File: config.mk
export PLATFORM = ihp-sg13g2
export DESIGN_NAME = sprite_line_fetcher
export DESIGN_NICKNAME = d
export VERILOG_FILES = /design/src/rtl/sprite_line_fetcher.sv
export SDC_FILE = /design/constraint.sdc
export NUM_CORES = 1
export LEC_CHECK = 0
export BUFFER_PORTS_ARGS = -buffer_cell sg13g2_buf_1
export CAP_MARGIN = 20
export CORE_MARGIN = 17
export CORE_UTILIZATION = 45
export CTS_CLUSTER_SIZE = 4
export DETAILED_ROUTE_END_ITERATION = 8
export PLACE_DENSITY = 0.8
export SLEW_MARGIN = 10
export SYNTH_ARGS = -nofsm -noshare
export SYNTH_HDL_FRONTEND = slang
export SYNTH_SLANG_ARGS = --single-unit
File: constraint.sdc
create_clock -name clk -period 4.75 [get_ports clk]
set_input_delay 0.2375 -clock clk [delete_from_list [all_inputs] [get_ports clk]]
set_output_delay 0.2375 -clock clk [all_outputs]
set_load 0.005 [all_outputs]
File: src/rtl/sprite_line_fetcher.sv
// sprite_line_fetcher
//   Scanline sprite fetch and render. During horizontal blanking, one slot is
//   visited per cycle. Each slot that intersects next_line has one ROM row
//   latched into a shadow line buffer. On line_swap, a completed shadow buffer
//   becomes the active buffer. The active buffer is rendered against pixel_x
//   with one cycle of latency.
//
// Ports
//   clk, reset          pixel clock, asynchronous active-low reset
//   line_start          pulse: begin fetching for next_line (also restarts a fetch)
//   next_line           y of the scanline being fetched
//   line_swap           pulse: shadow -> active at start of active video
//   slot_valid/x/y/id/orient  packed per-slot attributes, slot i at [W*i +: W]
//   rom_read_enable, rom_sprite_ID, rom_line_index, rom_orientation  ROM request
//   rom_data            active-low ROM row (0 = pixel on), combinational from rom_*
//   pixel_x, video_active  render position and visible-area qualifier
//   pixel_on, pixel_slot   registered render result for the previous pixel_x
//   fetch_busy, fetch_done fetch status (busy while walking slots, done pulse)
module sprite_line_fetcher #(
  parameter int unsigned NUM_SLOTS  = 4,
  parameter int unsigned SCALE_LOG2 = 1
) (
  input  logic                    clk,
  input  logic                    reset,
  input  logic                    line_start,
  input  logic [9:0]              next_line,
  input  logic                    line_swap,
  input  logic [NUM_SLOTS-1:0]    slot_valid,
  input  logic [10*NUM_SLOTS-1:0] slot_x,
  input  logic [10*NUM_SLOTS-1:0] slot_y,
  input  logic [4*NUM_SLOTS-1:0]  slot_id,
  input  logic [2*NUM_SLOTS-1:0]  slot_orient,
  output logic                    rom_read_enable,
  output logic [3:0]              rom_sprite_ID,
  output logic [2:0]              rom_line_index,
  output logic [1:0]              rom_orientation,
  input  logic [7:0]              rom_data,
  input  logic [9:0]              pixel_x,
  input  logic                    video_active,
  output logic                    pixel_on,
  output logic [1:0]              pixel_slot,
  output logic                    fetch_busy,
  output logic                    fetch_done
);

  localparam int unsigned CntW = (NUM_SLOTS > 1) ? $clog2(NUM_SLOTS) : 1;
  localparam logic [CntW-1:0] LastSlot = CntW'(NUM_SLOTS - 1);
  // Sprite extent in screen pixels, in both x and y.
  localparam logic [9:0] Span = 10'(8 << SCALE_LOG2);

  localparam logic [1:0] StIdle  = 2'd0;
  localparam logic [1:0] StFetch = 2'd1;
  localparam logic [1:0] StDone  = 2'd2;

  logic [1:0]      state_q, state_d;
  logic [CntW-1:0] slot_cnt_q, slot_cnt_d;
  logic            complete_q, complete_d;

  logic [7:0]           shadow_row_q [NUM_SLOTS];
  logic [NUM_SLOTS-1:0] shadow_hit_q;
  logic [7:0]           active_row_q [NUM_SLOTS];
  logic [NUM_SLOTS-1:0] active_hit_q;

  logic       pixel_on_q;
  logic [1:0] pixel_slot_q;

  // Unpacked views of the packed slot buses.
  logic [9:0] x_arr      [NUM_SLOTS];
  logic [9:0] y_arr      [NUM_SLOTS];
  logic [3:0] id_arr     [NUM_SLOTS];
  logic [1:0] orient_arr [NUM_SLOTS];

  always_comb begin
    for (int i = 0; i < NUM_SLOTS; i++) begin
      x_arr[i]      = slot_x[10*i +: 10];
      y_arr[i]      = slot_y[10*i +: 10];
      id_arr[i]     = slot_id[4*i +: 4];
      orient_arr[i] = slot_orient[2*i +: 2];
    end
  end

  // Fetch datapath: the slot under slot_cnt_q is evaluated against next_line.
  logic       fetching;
  logic [9:0] dy;
  logic       fetch_hit;

  assign fetching  = (state_q == StFetch);
  assign dy        = next_line - y_arr[slot_cnt_q];
  assign fetch_hit = fetching && slot_valid[slot_cnt_q] && (dy < Span);

  always_comb begin
    rom_read_enable = fetch_hit;
    rom_sprite_ID   = '0;
    rom_line_index  = '0;
    rom_orientation = '0;
    if (fetching) begin
      rom_sprite_ID   = id_arr[slot_cnt_q];
      rom_line_index  = 3'(dy >> SCALE_LOG2);
      rom_orientation = orient_arr[slot_cnt_q];
    end
  end

  assign fetch_busy = fetching;
  assign fetch_done = (state_q == StDone);

  always_comb begin
    state_d    = state_q;
    slot_cnt_d = slot_cnt_q;
    complete_d = complete_q;
    unique case (state_q)
      StIdle: ;
      StFetch: begin
        if (slot_cnt_q == LastSlot) begin
          state_d = StDone;
        end else begin
          slot_cnt_d = slot_cnt_q + 1'b1;
        end
      end
      StDone: begin
        state_d = StIdle;
      end
      default: state_d = StIdle;
    endcase
    // A consumed shadow buffer must not be swapped in twice.
    if (line_swap && complete_q) begin
      complete_d = 1'b0;
    end
    if (state_q == StDone) begin
      complete_d = 1'b1;
    end
    // Restart wins over everything, including a DONE in the same cycle.
    if (line_start) begin
      state_d    = StFetch;
      slot_cnt_d = '0;
      complete_d = 1'b0;
    end
  end

  always_ff @(posedge clk or negedge reset) begin
    if (!reset) begin
      state_q    <= StIdle;
      slot_cnt_q <= '0;
      complete_q <= 1'b0;
    end else begin
      state_q    <= state_d;
      slot_cnt_q <= slot_cnt_d;
      complete_q <= complete_d;
    end
  end

  // Line buffers. The swap reads the current (pre-restart) shadow contents.
  always_ff @(posedge clk or negedge reset) begin
    if (!reset) begin
      for (int i = 0; i < NUM_SLOTS; i++) begin
        shadow_row_q[i] <= 8'hFF;
        active_row_q[i] <= 8'hFF;
      end
      shadow_hit_q <= '0;
      active_hit_q <= '0;
    end else begin
      if (line_start) begin
        shadow_hit_q <= '0;
      end else if (fetch_hit) begin
        shadow_row_q[slot_cnt_q] <= rom_data;
        shadow_hit_q[slot_cnt_q] <= 1'b1;
      end
      if (line_swap) begin
        if (complete_q) begin
          for (int i = 0; i < NUM_SLOTS; i++) begin
            active_row_q[i] <= shadow_row_q[i];
          end
          active_hit_q <= shadow_hit_q;
        end else begin
          // Fetch did not finish in time: show a blank line.
          active_hit_q <= '0;
        end
      end
    end
  end

  // Render: per-slot hit test, lowest lit index wins.
  logic [9:0]           dx  [NUM_SLOTS];
  logic [2:0]           col [NUM_SLOTS];
  logic [NUM_SLOTS-1:0] lit;
  logic [1:0]           win;
  logic                 pixel_on_d;

  always_comb begin
    lit = '0;
    win = '0;
    for (int i = 0; i < NUM_SLOTS; i++) begin
      dx[i]  = pixel_x - x_arr[i];
      col[i] = 3'(dx[i] >> SCALE_LOG2);
      // Column 0 is bit 7; ROM data is active-low.
      lit[i] = active_hit_q[i] && (dx[i] < Span) && !active_row_q[i][3'd7 - col[i]];
    end
    for (int i = NUM_SLOTS - 1; i >= 0; i--) begin
      if (lit[i]) begin
        win = 2'(i);
      end
    end
  end

  assign pixel_on_d = video_active && (|lit);

  always_ff @(posedge clk or negedge reset) begin
    if (!reset) begin
      pixel_on_q   <= 1'b0;
      pixel_slot_q <= '0;
    end else begin
      pixel_on_q   <= pixel_on_d;
      pixel_slot_q <= pixel_on_d ? win : 2'd0;
    end
  end

  assign pixel_on   = pixel_on_q;
  assign pixel_slot = pixel_slot_q;

endmodule
==> results of run 1 <==
==> worst paths after layout <==
kind / endpoint / slack, ns / cells after the start
min reg2reg: active_row_q[19] / 0.29 / 2
min: pixel_on / 0.10 / 3
max: rom_read_enable / 2.07 / 10
max reg2reg: shadow_row_q[6] / 2.17 / 11
max in group asynchronous: pixel_on / 3.63 / 5
min in group asynchronous: shadow_row_q[4] / 0.24 / 1
==> cell usage after synthesis (13+ instances only) <==
cell      count
dfrbpq_1     80
mux2_1       57
o21ai_1      52
inv_1        46
nand2b_1     42
a21oi_1      37
nand2_1      31
nor2_1       27
xnor2_1      27
mux4_1       25
nor2b_1      19
and2_1       16
buf_1        16
nand3_1      14
nor3_1       13
==> metrics by stage <==
step	power, mW	utilization	worst slack [ns]	cell area (sq um)
2_1_floorplan	1.28	-	2.80	9940
3_3_place_gp	1.37	0.515	2.27	11000
3_5_place_dp	1.37	0.515	2.19	11000
4_1_cts	2.08	0.550	2.07	11700
5_1_grt	2.15	0.550	1.83	11700
6_report	2.07	0.550	2.07	11700
==> logic make-up after synthesis <==
kind of cell              count (synthesis)
buffers and inverters                    75
muxes                                    82
DFF                                      80
xor gates and xnor gates                 38
and+or+nand+nor                         192
AOI/OAI and AO/OA                       115
==> registers in the layout (all words and copies together) (netlist names) <==
register	cells
pixel_on	1
complete_q	1
active_hit_q	4
state_q	2
pixel_slot	2
shadow_row_q	32
slot_cnt_q	2
active_row_q	32
shadow_hit_q	4
==> routing by layer <==
layer / wire [um] / global-route usage / vias up
Metal1: - / - / 2495
Metal2: 10700 / 0.208 / 2034
Metal3: 8980 / 0.130 / 67
Metal4: 375 / 0 / 0
Metal5: 0 / 0 / -
==> critical path, cell delays in order, from the launching register on <==
cell	delay, ns
dfrbpq_1	0.23
buf_1	0.28
mux4_1	0.31
o21ai_1	0.08
a21oi_1	0.19
a21o_1	0.20
a21oi_1	0.11
nor4_1	0.18
o21ai_1	0.21
a221oi_1	0.23
buf_1	0.12
==> power groups by stage <==
stage	logic (mW)	registers (mW)	clock network, mW
global placement	0.372	0.993	0
finish	0.382	0.986	0.704
CTS	0.383	0.987	0.710
global route	0.423	0.990	0.736
detailed placement	0.379	0.994	0
floorplan	0.297	0.987	0
==> area by class of cell <==
cell class	instances	area, sq um	share of cell area
repair buffers	194	1410	0.120
clock buffers	17	749	0.0639
inverters	46	250	0.0214
flip-flops and latches	80	3920	0.334
multi-input cells	427	5400	0.460
==> impl_metrics.xml, run 1 <==
<?xml version="1.0" encoding="UTF-8"?>
<metrics>
  <group name="outcome">
    <metric name="status" unit="">complete, but fails checks</metric>
    <metric name="violations" unit="">fanout limit</metric>
  </group>
  <group name="clock_network">
    <metric name="tritoncts_num_sinks" unit="">80</metric>
    <metric name="htree_levels" unit="">4</metric>
    <metric name="holdBufCountCts" unit="">0</metric>
    <metric name="numCtsBuffers" unit="">17</metric>
    <metric name="setup_fix_bufs_post_cts" unit="">0</metric>
    <metric name="clock_tree.buffer_depth" unit="">2</metric>
    <metric name="clk_pin_slew" unit="ns">0.03</metric>
    <metric name="cts_tree" unit="">done</metric>
    <metric name="ctsRootBufferMaster" unit="">buf_8</metric>
    <metric name="worst_skew_pair.late_latency" unit="ns">0.29</metric>
    <metric name="post_cts.resized_instances" unit="">0</metric>
  </group>
  <group name="die">
    <metric name="die-height" unit="um">183</metric>
    <metric name="io_pins" unit="">156</metric>
    <metric name="design.core.area" unit="sq um">21300</metric>
    <metric name="initial_core_util" unit="">0.467</metric>
    <metric name="tap-cell-count" unit="">0</metric>
    <metric name="die-width" unit="um">183</metric>
    <metric name="floorplan.die_area" unit="sq um">33400</metric>
    <metric name="std_cell_rows" unit="">38</metric>
  </group>
  <group name="global_route">
    <metric name="grt_start_max_net_pins" unit="">17</metric>
    <metric name="globalRouteOverflowTotal" unit="">0</metric>
    <metric name="grt_pass1_vias" unit="">4920</metric>
    <metric name="antenna_found_initial" unit="">0</metric>
    <metric name="grt_pass1_wl" unit="um">32100</metric>
    <metric name="track_usage" unit="">0.0823</metric>
  </group>
  <group name="yosys">
    <metric name="post_syn_area" unit="sq um">9940</metric>
    <metric name="yosys.area_share.simple" unit="">0.173</metric>
    <metric name="synth_top_area_cell" unit="">dfrbpq_1</metric>
    <metric name="ys_types" unit="">33</metric>
    <metric name="synthesis.yosys.warnings" unit="">1</metric>
    <metric name="synthesis.nets" unit="">723</metric>
    <metric name="synth_comb_area_leader" unit="">multiplexers</metric>
    <metric name="register_bit_total_from_synthesis" unit="">80</metric>
    <metric name="synth_top_area_share" unit="">0.394</metric>
    <metric name="top_post_synthesis_cells_by_area" unit="">dfrbpq_1 39%, mux2_1 10%, mux4_1 9.6%</metric>
    <metric name="synth-seq-area-share" unit="">0.394</metric>
    <metric name="synth-main-ff-cell" unit="">dfrbpq_1</metric>
    <metric name="mean_cell_area_of_the_mapped_netlist" unit="sq um">17.1</metric>
    <metric name="synthCells" unit="">582</metric>
    <metric name="synthXorXnorAreaFrac" unit="">0.0555</metric>
    <metric name="synth.mux.area_fraction" unit="">0.200</metric>
    <metric name="synth_compound_gate_area_share" unit="">0.115</metric>
  </group>
  <group name="timing">
    <metric name="count_of_pins_over_their_slew_limit" unit="">0</metric>
    <metric name="rsz_0062_raised_after_global_routing" unit="">no</metric>
    <metric name="max_slew_margin" unit="">0.857</metric>
    <metric name="drv_fanout" unit="">1</metric>
    <metric name="period_needed" unit="ns">2.68</metric>
    <metric name="worstMarginPinSlew" unit="ns">0.358</metric>
    <metric name="max_freq" unit="MHz">373</metric>
    <metric name="finalSetupTns" unit="ns">0</metric>
    <metric name="clock_skew" unit="ns">0.00396</metric>
    <metric name="min_period_over_period" unit="">0.564</metric>
    <metric name="final-setup-viol-count" unit="">0</metric>
    <metric name="finalHoldViolations" unit="">0</metric>
    <metric name="hold_slack" unit="ns">0.103</metric>
  </group>
  <group name="power_and_ir_drop">
    <metric name="p_int" unit="mW">1.67</metric>
    <metric name="power_switching" unit="uW">399</metric>
    <metric name="vdd_ir_max" unit="mV">2.48</metric>
    <metric name="p_per_area" unit="nW/um^2">177</metric>
    <metric name="comb_power_share" unit="">0.184</metric>
    <metric name="pwr-share-clk" unit="">0.340</metric>
    <metric name="netSwitchingFraction" unit="">0.193</metric>
    <metric name="leakagePower" unit="nW">675</metric>
    <metric name="seq_power_share" unit="">0.476</metric>
  </group>
  <group name="detailed_routing">
    <metric name="drt_pass1_iterations" unit="">4</metric>
    <metric name="ant_nets" unit="">0</metric>
    <metric name="drc" unit="">0</metric>
    <metric name="routed_via_density" unit="">6.02</metric>
    <metric name="wire_per_inst" unit="um">26.3</metric>
    <metric name="wirelength" unit="um">20100</metric>
    <metric name="drt-initial-drc-count" unit="">218</metric>
    <metric name="detailroute.via_count" unit="">4596</metric>
  </group>
  <group name="worst_hold_path">
    <metric name="min-delay-start" unit="">video_active</metric>
    <metric name="worstHoldPathType" unit="">in -&gt; reg</metric>
  </group>
  <group name="cells_and_area">
    <metric name="layoutNonFillerInstCount" unit="">764</metric>
    <metric name="drive_above_1_share" unit="">0.0249</metric>
    <metric name="most-common-layout-cells" unit="">194 x buf_1, 80 x dfrbpq_1, 57 x mux2_1</metric>
    <metric name="antenna_cells" unit="">0</metric>
    <metric name="finish.net_count" unit="">907</metric>
    <metric name="fillerInstances" unit="">1131</metric>
    <metric name="most_common_library_cell_in_the_layout_ignoring_fill_and_taps" unit="">buf_1</metric>
    <metric name="syn2layout_area_growth" unit="%">17.9</metric>
  </group>
  <group name="setup_path">
    <metric name="timing.setup.critical_path_class" unit="">reg -&gt; out</metric>
    <metric name="cp_data_arrival_time" unit="ns">2.44</metric>
    <metric name="r2r-start" unit="">slot_cnt_q[1]</metric>
    <metric name="timing.critical_path.to_type" unit="">primary output</metric>
    <metric name="startpoint" unit="">slot_cnt_q[1]</metric>
    <metric name="cp.required" unit="ns">4.51</metric>
    <metric name="critical_path.startpoint_type" unit="">flip-flop</metric>
    <metric name="crit_fanout" unit="">8</metric>
  </group>
  <group name="place">
    <metric name="dp_hpwl" unit="um">16500</metric>
    <metric name="place.port_buffers" unit="">155</metric>
    <metric name="numPlacedInstances" unit="">747</metric>
    <metric name="finalWeightedCongestion" unit="">0.613</metric>
  </group>
  <group name="flow_run">
    <metric name="cap_violations" unit="">0</metric>
  </group>
</metrics>
Note: power is estimated with default switching activity, not from simulation.
==> inputs of run 2 (changes only) <==
PLACE_DENSITY = 0.83   (was 0.8)
clock period = 2.3 ns   (was 4.75 ns; I/O delays follow)
==> run 2 against run 1 <==
Against the previous run:
- core utilization is 1.6 points higher
- critical endpoint unchanged
- combinational power is 120% higher
- power is 110% higher
- flip-flop and latch count stayed put
- register-to-register slack worse by 2.0 ns
- the flow still finishes with violations (fanout limit)
- non-clock buffer count is 25 higher
- first-iteration DRC count is 15% higher
- clock skew is 0.0022 ns higher
- die area stayed put
- largest power group unchanged
- wire length is 6.5% higher
==> impl_metrics.xml, run 2 (synthesized netlist as in run 1, its figures left out) <==
<?xml version="1.0" encoding="UTF-8"?>
<metrics>
  <group name="outcome">
    <metric name="status" unit="">complete, but fails checks</metric>
    <metric name="violations" unit="">fanout limit</metric>
  </group>
  <group name="timing">
    <metric name="period_needed" unit="ns">2.19</metric>
    <metric name="rsz_0062_raised_after_global_routing" unit="">yes</metric>
    <metric name="drv_fanout" unit="">1</metric>
    <metric name="count_of_pins_over_their_slew_limit" unit="">0</metric>
    <metric name="worstMarginPinSlew" unit="ns">0.425</metric>
    <metric name="max_slew_margin" unit="">0.830</metric>
    <metric name="min_period_over_period" unit="">0.952</metric>
    <metric name="clock_skew" unit="ns">0.00618</metric>
    <metric name="max_freq" unit="MHz">457</metric>
    <metric name="hold_slack" unit="ns">0.0245</metric>
    <metric name="finalHoldViolations" unit="">0</metric>
    <metric name="final-setup-viol-count" unit="">0</metric>
  </group>
  <group name="clock_network">
    <metric name="cts_tree" unit="">done</metric>
    <metric name="tritoncts_num_sinks" unit="">80</metric>
    <metric name="htree_levels" unit="">4</metric>
    <metric name="clk_pin_slew" unit="ns">0.03</metric>
    <metric name="worst_skew_pair.late_latency" unit="ns">0.29</metric>
    <metric name="ctsRootBufferMaster" unit="">buf_8</metric>
    <metric name="numCtsBuffers" unit="">17</metric>
    <metric name="clock_tree.buffer_depth" unit="">2</metric>
  </group>
  <group name="global_route">
    <metric name="groute.layer.metal2.usage" unit="">0.224</metric>
    <metric name="gr-usage-metal3" unit="">0.127</metric>
    <metric name="track_usage" unit="">0.0854</metric>
    <metric name="grt.busiest_layer" unit="">Metal2</metric>
    <metric name="grt_pass1_wl" unit="um">32800</metric>
    <metric name="grt_pass1_vias" unit="">4962</metric>
    <metric name="grt_use_metal4" unit="">0.00214</metric>
    <metric name="grt_start_max_net_pins" unit="">17</metric>
    <metric name="globalRouteOverflowTotal" unit="">0</metric>
    <metric name="antenna_found_initial" unit="">0</metric>
  </group>
  <group name="die">
    <metric name="initial_core_util" unit="">0.467</metric>
    <metric name="die-width" unit="um">183</metric>
    <metric name="tap-cell-count" unit="">0</metric>
    <metric name="die-height" unit="um">183</metric>
    <metric name="io_pins" unit="">156</metric>
    <metric name="std_cell_rows" unit="">38</metric>
    <metric name="design.core.area" unit="sq um">21300</metric>
    <metric name="floorplan.die_area" unit="sq um">33400</metric>
  </group>
  <group name="setup_path">
    <metric name="timing.critical_path.buf_inv" unit="">2</metric>
    <metric name="cp_data_arrival_time" unit="ns">2.07</metric>
    <metric name="timing.critical_path.to_type" unit="">primary output</metric>
    <metric name="timing.critical_path.cells" unit="">buf_8 &gt; mux4_1 &gt; nor2b_1 &gt; a221oi_1 &gt; nor3_2 &gt; a21o_1 &gt; nand4_1 &gt; a221oi_1 &gt; buf_1</metric>
    <metric name="cp.required" unit="ns">2.18</metric>
    <metric name="worst_path_dominant_cell_family" unit="">simple AND/OR/NAND/NOR gates</metric>
    <metric name="crit_fanout" unit="">7</metric>
    <metric name="timing.critical_path.mode_cell" unit="">a221oi_1</metric>
    <metric name="timing.setup.critical_path_class" unit="">reg -&gt; out</metric>
    <metric name="critical_path.startpoint_type" unit="">flip-flop</metric>
    <metric name="cell_type_of_the_slowest_stage_on_the_worst_timing_path" unit="">nand4_1</metric>
    <metric name="critical-path-max-stage-delay" unit="ns">0.29</metric>
  </group>
  <group name="detailed_routing">
    <metric name="routed_via_density" unit="">6.17</metric>
    <metric name="wire_per_inst" unit="um">27.1</metric>
    <metric name="detailroute.via_count" unit="">4868</metric>
    <metric name="drt-initial-drc-count" unit="">251</metric>
    <metric name="drc" unit="">0</metric>
    <metric name="drt_pass1_iterations" unit="">4</metric>
    <metric name="ant_nets" unit="">0</metric>
    <metric name="wirelength" unit="um">21400</metric>
  </group>
  <group name="cells_and_area">
    <metric name="drive_above_1_share" unit="">0.0444</metric>
    <metric name="antenna_cells" unit="">0</metric>
    <metric name="most_common_library_cell_in_the_layout_ignoring_fill_and_taps" unit="">buf_1</metric>
    <metric name="most-common-layout-cells" unit="">200 x buf_1, 78 x dfrbpq_1, 57 x mux2_1</metric>
    <metric name="finish.net_count" unit="">932</metric>
    <metric name="layout_top_registers" unit="">active_row_q (32), shadow_row_q (32)</metric>
    <metric name="syn2layout_area_growth" unit="%">21.3</metric>
  </group>
  <group name="worst_hold_path">
    <metric name="worstHoldPathType" unit="">in -&gt; reg</metric>
  </group>
  <group name="place">
    <metric name="finalWeightedCongestion" unit="">0.611</metric>
    <metric name="dp_hpwl" unit="um">16900</metric>
    <metric name="place.port_buffers" unit="">155</metric>
  </group>
  <group name="power_and_ir_drop">
    <metric name="vdd_ir_max" unit="mV">3.52</metric>
    <metric name="leakagePower" unit="nW">663</metric>
    <metric name="overall_power" unit="mW">4.36</metric>
    <metric name="p_per_area" unit="nW/um^2">361</metric>
  </group>
  <group name="flow_run">
    <metric name="cap_violations" unit="">0</metric>
  </group>
</metrics>
run 2: cell count changes in the layout (fill, tap and decap cells not counted), sizes merged:
cell | before | now
buf | 211 | 228
dlygate4sd3 | 0 | 8
run 2: per-layer routing:
| layer | wire length, um | share of wire |
|---|---|---|
| Metal2 | 11500 | 0.54 |
| Metal3 | 8860 | 0.41 |
| Metal4 | 1070 | 0.050 |
| Metal5 | 0 | 0 |
run 2: cell type report:
class | instances | area [sq um]
Clock buffer | 17 | 749
Inverter | 46 | 250
Sequential cell | 80 | 3920
Timing Repair Buffer | 219 | 1720
Multi-Input combinational cell | 427 | 5420
Fill cell | 1086 | 9240
run 2: final timing paths:
| check | slack (ns) | start | endpoint | cells after the start |
|---|---|---|---|---|
| worst min-delay path | 0.02 | rom_data[2] | shadow_row_q[18] | 2 |
| max in group asynchronous | 1.45 | reset | pixel_slot[0] | 4 |
| worst max-delay path | 0.11 | slot_cnt_q[1] | rom_read_enable | 9 |
| worst min register to register | 0.29 | active_row_q[23] | active_row_q[23] | 2 |
| worst max register to register | 0.16 | slot_cnt_q[1] | shadow_row_q[13] | 12 |
| min in group asynchronous | 0.12 | reset | active_row_q[0] | 1 |
run 2: timing repair:
| item | 4_1_cts | 5_1_grt |
|---|---|---|
| setup buffers | 5 | 12 |
| hold buffers | 8 | 0 |
| endpoints found under the setup margin | 9 | 32 |
| gates resized for setup | 4 | 4 |
| endpoints found under the hold margin | 9 | 0 |
| pin swaps | 3 | 10 |
run 2: per-stage QoR:
step           setup WS (ns)  setup TNS, ns  cells  instance area, sq um  utilization
6_report               0.110              0    789                 12100        0.566
3_5_place_dp         -0.0847         -0.626    747                 11000        0.516
4_1_cts              0.00540              0    777                 11900        0.560
5_1_grt              -0.0552        -0.0552    789                 12100        0.566
2_1_floorplan          0.352              0    582                  9940            -
3_3_place_gp          0.0698              0    747                 11000        0.516
run 2: worst register-to-register path, stage by stage (launching register included):
cell      delay (ns)
dfrbpq_2        0.23
buf_8           0.11
mux4_1          0.28
nand2b_1        0.13
a221oi_1        0.21
nor2_1          0.10
a21oi_1         0.14
nor4_2          0.08
o21ai_1         0.13
buf_1           0.13
a21o_1          0.14
buf_2           0.16
mux2_1          0.19
run 2: where the power goes:
part           internal, mW  switching, mW
registers              2.00         0.0399
clock network          1.04          0.418
logic                 0.453          0.401
total                  3.50          0.859
==> inputs of run 3 (changes only) <==
GPL_TIMING_DRIVEN = 0   (was default)
==> run 3 against run 2 <==
Against the previous run:
- the flow finishes with violations (fanout limit, setup timing)
- clock-buffer cell count unchanged
- setup slack got worse by 0.13 ns
- clock skew rose by 0.0054 ns
- wire length increased by 12%
- sequential share of layout area is 1.9 points lower
- maximum frequency fell by 5.6%
- sequential power barely moved
- hold slack worse by 0.0041 ns
- critical path type unchanged
- critical endpoint unchanged
- highest routed layer unchanged
==> impl_metrics.xml, run 3 (synthesized netlist as in run 1, its figures left out) <==
<?xml version="1.0" encoding="UTF-8"?>
<metrics>
  <group name="global_route">
    <metric name="antenna_found_initial" unit="">0</metric>
    <metric name="globalRouteOverflowTotal" unit="">0</metric>
    <metric name="track_usage" unit="">0.0901</metric>
    <metric name="grt_pass1_vias" unit="">5070</metric>
    <metric name="grt_pass1_wl" unit="um">34400</metric>
    <metric name="grt_start_max_net_pins" unit="">17</metric>
  </group>
  <group name="cells_and_area">
    <metric name="drive_above_1_share" unit="">0.0756</metric>
    <metric name="most_common_library_cell_in_the_layout_ignoring_fill_and_taps" unit="">buf_1</metric>
    <metric name="fillerInstances" unit="">1032</metric>
    <metric name="syn2layout_area_growth" unit="%">28.6</metric>
    <metric name="layout_top_registers" unit="">active_row_q (32), shadow_row_q (32)</metric>
    <metric name="finish.net_count" unit="">976</metric>
    <metric name="most-common-layout-cells" unit="">224 x buf_1, 78 x dfrbpq_1, 57 x mux2_1</metric>
    <metric name="antenna_cells" unit="">0</metric>
  </group>
  <group name="setup_path">
    <metric name="cp.required" unit="ns">2.18</metric>
    <metric name="r2r-start" unit="">slot_cnt_q[0]</metric>
    <metric name="cp_data_arrival_time" unit="ns">2.21</metric>
    <metric name="critical_path.startpoint_type" unit="">flip-flop</metric>
    <metric name="ff2ff_path_depth" unit="">15</metric>
    <metric name="cell_type_of_the_slowest_stage_on_the_worst_timing_path" unit="">o21ai_1</metric>
    <metric name="timing.setup.critical_path_class" unit="">reg -&gt; out</metric>
    <metric name="timing.critical_path.to_type" unit="">primary output</metric>
    <metric name="reg2reg_setup_slack" unit="ns">0</metric>
    <metric name="startpoint" unit="">slot_cnt_q[0]</metric>
    <metric name="crit_fanout" unit="">6</metric>
    <metric name="critical-path-max-stage-delay" unit="ns">0.27</metric>
    <metric name="worstReg2RegEnd" unit="">shadow_row_q[1]</metric>
    <metric name="timing.critical_path.cells" unit="">buf_8 &gt; mux4_1 &gt; a22oi_1 &gt; o21ai_1 &gt; a21o_2 &gt; buf_1 &gt; a21oi_2 &gt; nor4_2 &gt; o21ai_1 &gt; buf_2 &gt; buf_8 &gt; a221oi_1 &gt; buf_2</metric>
  </group>
  <group name="clock_network">
    <metric name="worst_skew_pair.late_latency" unit="ns">0.30</metric>
    <metric name="tritoncts_num_sinks" unit="">80</metric>
    <metric name="cts_tree" unit="">done</metric>
    <metric name="htree_levels" unit="">4</metric>
    <metric name="clock_tree.buffer_depth" unit="">2</metric>
    <metric name="numCtsBuffers" unit="">17</metric>
    <metric name="ctsRootBufferMaster" unit="">buf_8</metric>
    <metric name="clk_pin_slew" unit="ns">0.03</metric>
  </group>
  <group name="place">
    <metric name="dp_hpwl" unit="um">17800</metric>
    <metric name="place.port_buffers" unit="">147</metric>
    <metric name="finalWeightedCongestion" unit="">0.614</metric>
    <metric name="post_placement_worst_setup_slack" unit="ns">-0.528</metric>
  </group>
  <group name="detailed_routing">
    <metric name="drt-initial-drc-count" unit="">327</metric>
    <metric name="wire_per_inst" unit="um">28.8</metric>
    <metric name="drc" unit="">0</metric>
    <metric name="wirelength" unit="um">24000</metric>
    <metric name="detailroute.via_count" unit="">5253</metric>
    <metric name="drt_pass1_iterations" unit="">4</metric>
    <metric name="routed_via_density" unit="">6.31</metric>
    <metric name="ant_nets" unit="">0</metric>
  </group>
  <group name="timing">
    <metric name="period_needed" unit="ns">2.32</metric>
    <metric name="finalSetupTns" unit="ns">-0.0205</metric>
    <metric name="drv_fanout" unit="">1</metric>
    <metric name="fin_ws" unit="ns">-0.0205</metric>
    <metric name="count_of_pins_over_their_slew_limit" unit="">0</metric>
    <metric name="rsz_0062_raised_after_global_routing" unit="">yes</metric>
    <metric name="max_freq" unit="MHz">431</metric>
    <metric name="finalHoldViolations" unit="">0</metric>
    <metric name="clock_skew" unit="ns">0.0116</metric>
    <metric name="max_slew_margin" unit="">0.830</metric>
    <metric name="final-setup-viol-count" unit="">1</metric>
    <metric name="min_period_over_period" unit="">1.01</metric>
    <metric name="worstMarginPinSlew" unit="ns">0.426</metric>
  </group>
  <group name="power_and_ir_drop">
    <metric name="vdd_ir_max" unit="mV">3.97</metric>
    <metric name="p_per_area" unit="nW/um^2">351</metric>
    <metric name="leakagePower" unit="nW">637</metric>
  </group>
  <group name="die">
    <metric name="die-height" unit="um">183</metric>
    <metric name="design.core.area" unit="sq um">21300</metric>
    <metric name="floorplan.die_area" unit="sq um">33400</metric>
    <metric name="std_cell_rows" unit="">38</metric>
    <metric name="tap-cell-count" unit="">0</metric>
    <metric name="io_pins" unit="">156</metric>
    <metric name="initial_core_util" unit="">0.467</metric>
    <metric name="die-width" unit="um">183</metric>
  </group>
  <group name="worst_hold_path">
    <metric name="timing.hold.worst_endpoint" unit="">shadow_row_q[17]</metric>
    <metric name="worstHoldPathType" unit="">in -&gt; reg</metric>
    <metric name="min_path_cells" unit="">2</metric>
    <metric name="min-delay-start" unit="">rom_data[1]</metric>
  </group>
  <group name="flow_run">
    <metric name="cap_violations" unit="">0</metric>
  </group>
  <group name="outcome">
    <metric name="violations" unit="">fanout limit, setup timing</metric>
    <metric name="status" unit="">complete, but fails checks</metric>
  </group>
</metrics>
-- run 3: cell count changes in the layout (fill, tap and decap cells not counted), sizes merged --
cell,before,now
buf,228,271
dlygate4sd3,8,9
-- run 3: per-layer routing --
layer,track usage,wire (um),vias to the layer above
Metal5,0,0,-
Metal2,0.246,13100,2445
Metal1,-,-,2639
Metal4,0,1310,0
Metal3,0.128,9590,169
-- run 3: critical path: cells and delay by family (launching register included) --
kind	cells	cell delay, ns
simple gates	1	0.09
buf+inv	5	0.47
compound gates	6	0.94
flops	1	0.19
mux	1	0.23
-- run 3: final cells by class --
type | count | area [sq um] | share of cell area
plain buffers | 27 | 368 | 0.0288
clock buffers | 17 | 749 | 0.0586
inverters | 46 | 250 | 0.0196
multi-input cells | 427 | 5460 | 0.427
flip-flops and latches | 80 | 3920 | 0.307
repair buffers | 236 | 2040 | 0.160
-- run 3: per-stage QoR --
stage                     power, mW  hold slack (ns)  instances  utilization  instance area, sq um
after global placement         2.85            0.268        729        0.517                 11000
after global routing           4.63           0.0248        833        0.600                 12800
final                          4.50           0.0204        833        0.600                 12800
after floorplan                2.65            0.194        582            -                  9940
after detailed placement       2.89            0.273        765        0.529                 11300
after CTS                      4.42           0.0140        807        0.583                 12400
-- run 3: worst max-delay path by stage --
stage	endpoint	slack, ns	cells after the start
2_1_floorplan	shadow_row_q[0]	0.35	12
6_report	rom_read_enable	-0.02	13
3_3_place_gp	slot_cnt_q[0]	0.14	1
3_5_place_dp	shadow_row_q[0]	-0.53	16
5_1_grt	rom_read_enable	-0.15	14
4_1_cts	rom_read_enable	0.002	14
-- run 3: report_power, final --
| group | internal [mW] | switching, mW |
|---|---|---|
| logic | 0.532 | 0.453 |
| registers | 2.00 | 0.0335 |
| clock network | 1.04 | 0.434 |
| total | 3.57 | 0.920 |
-- run 3: what timing repair did --
action                                 4_1_cts  5_1_grt
hold buffers                                 9        0
setup buffers                               16       30
endpoints found under the hold margin       11        0
resized for setup                           27       24
pin swaps                                   11       14
setup endpoints to repair                   36       36
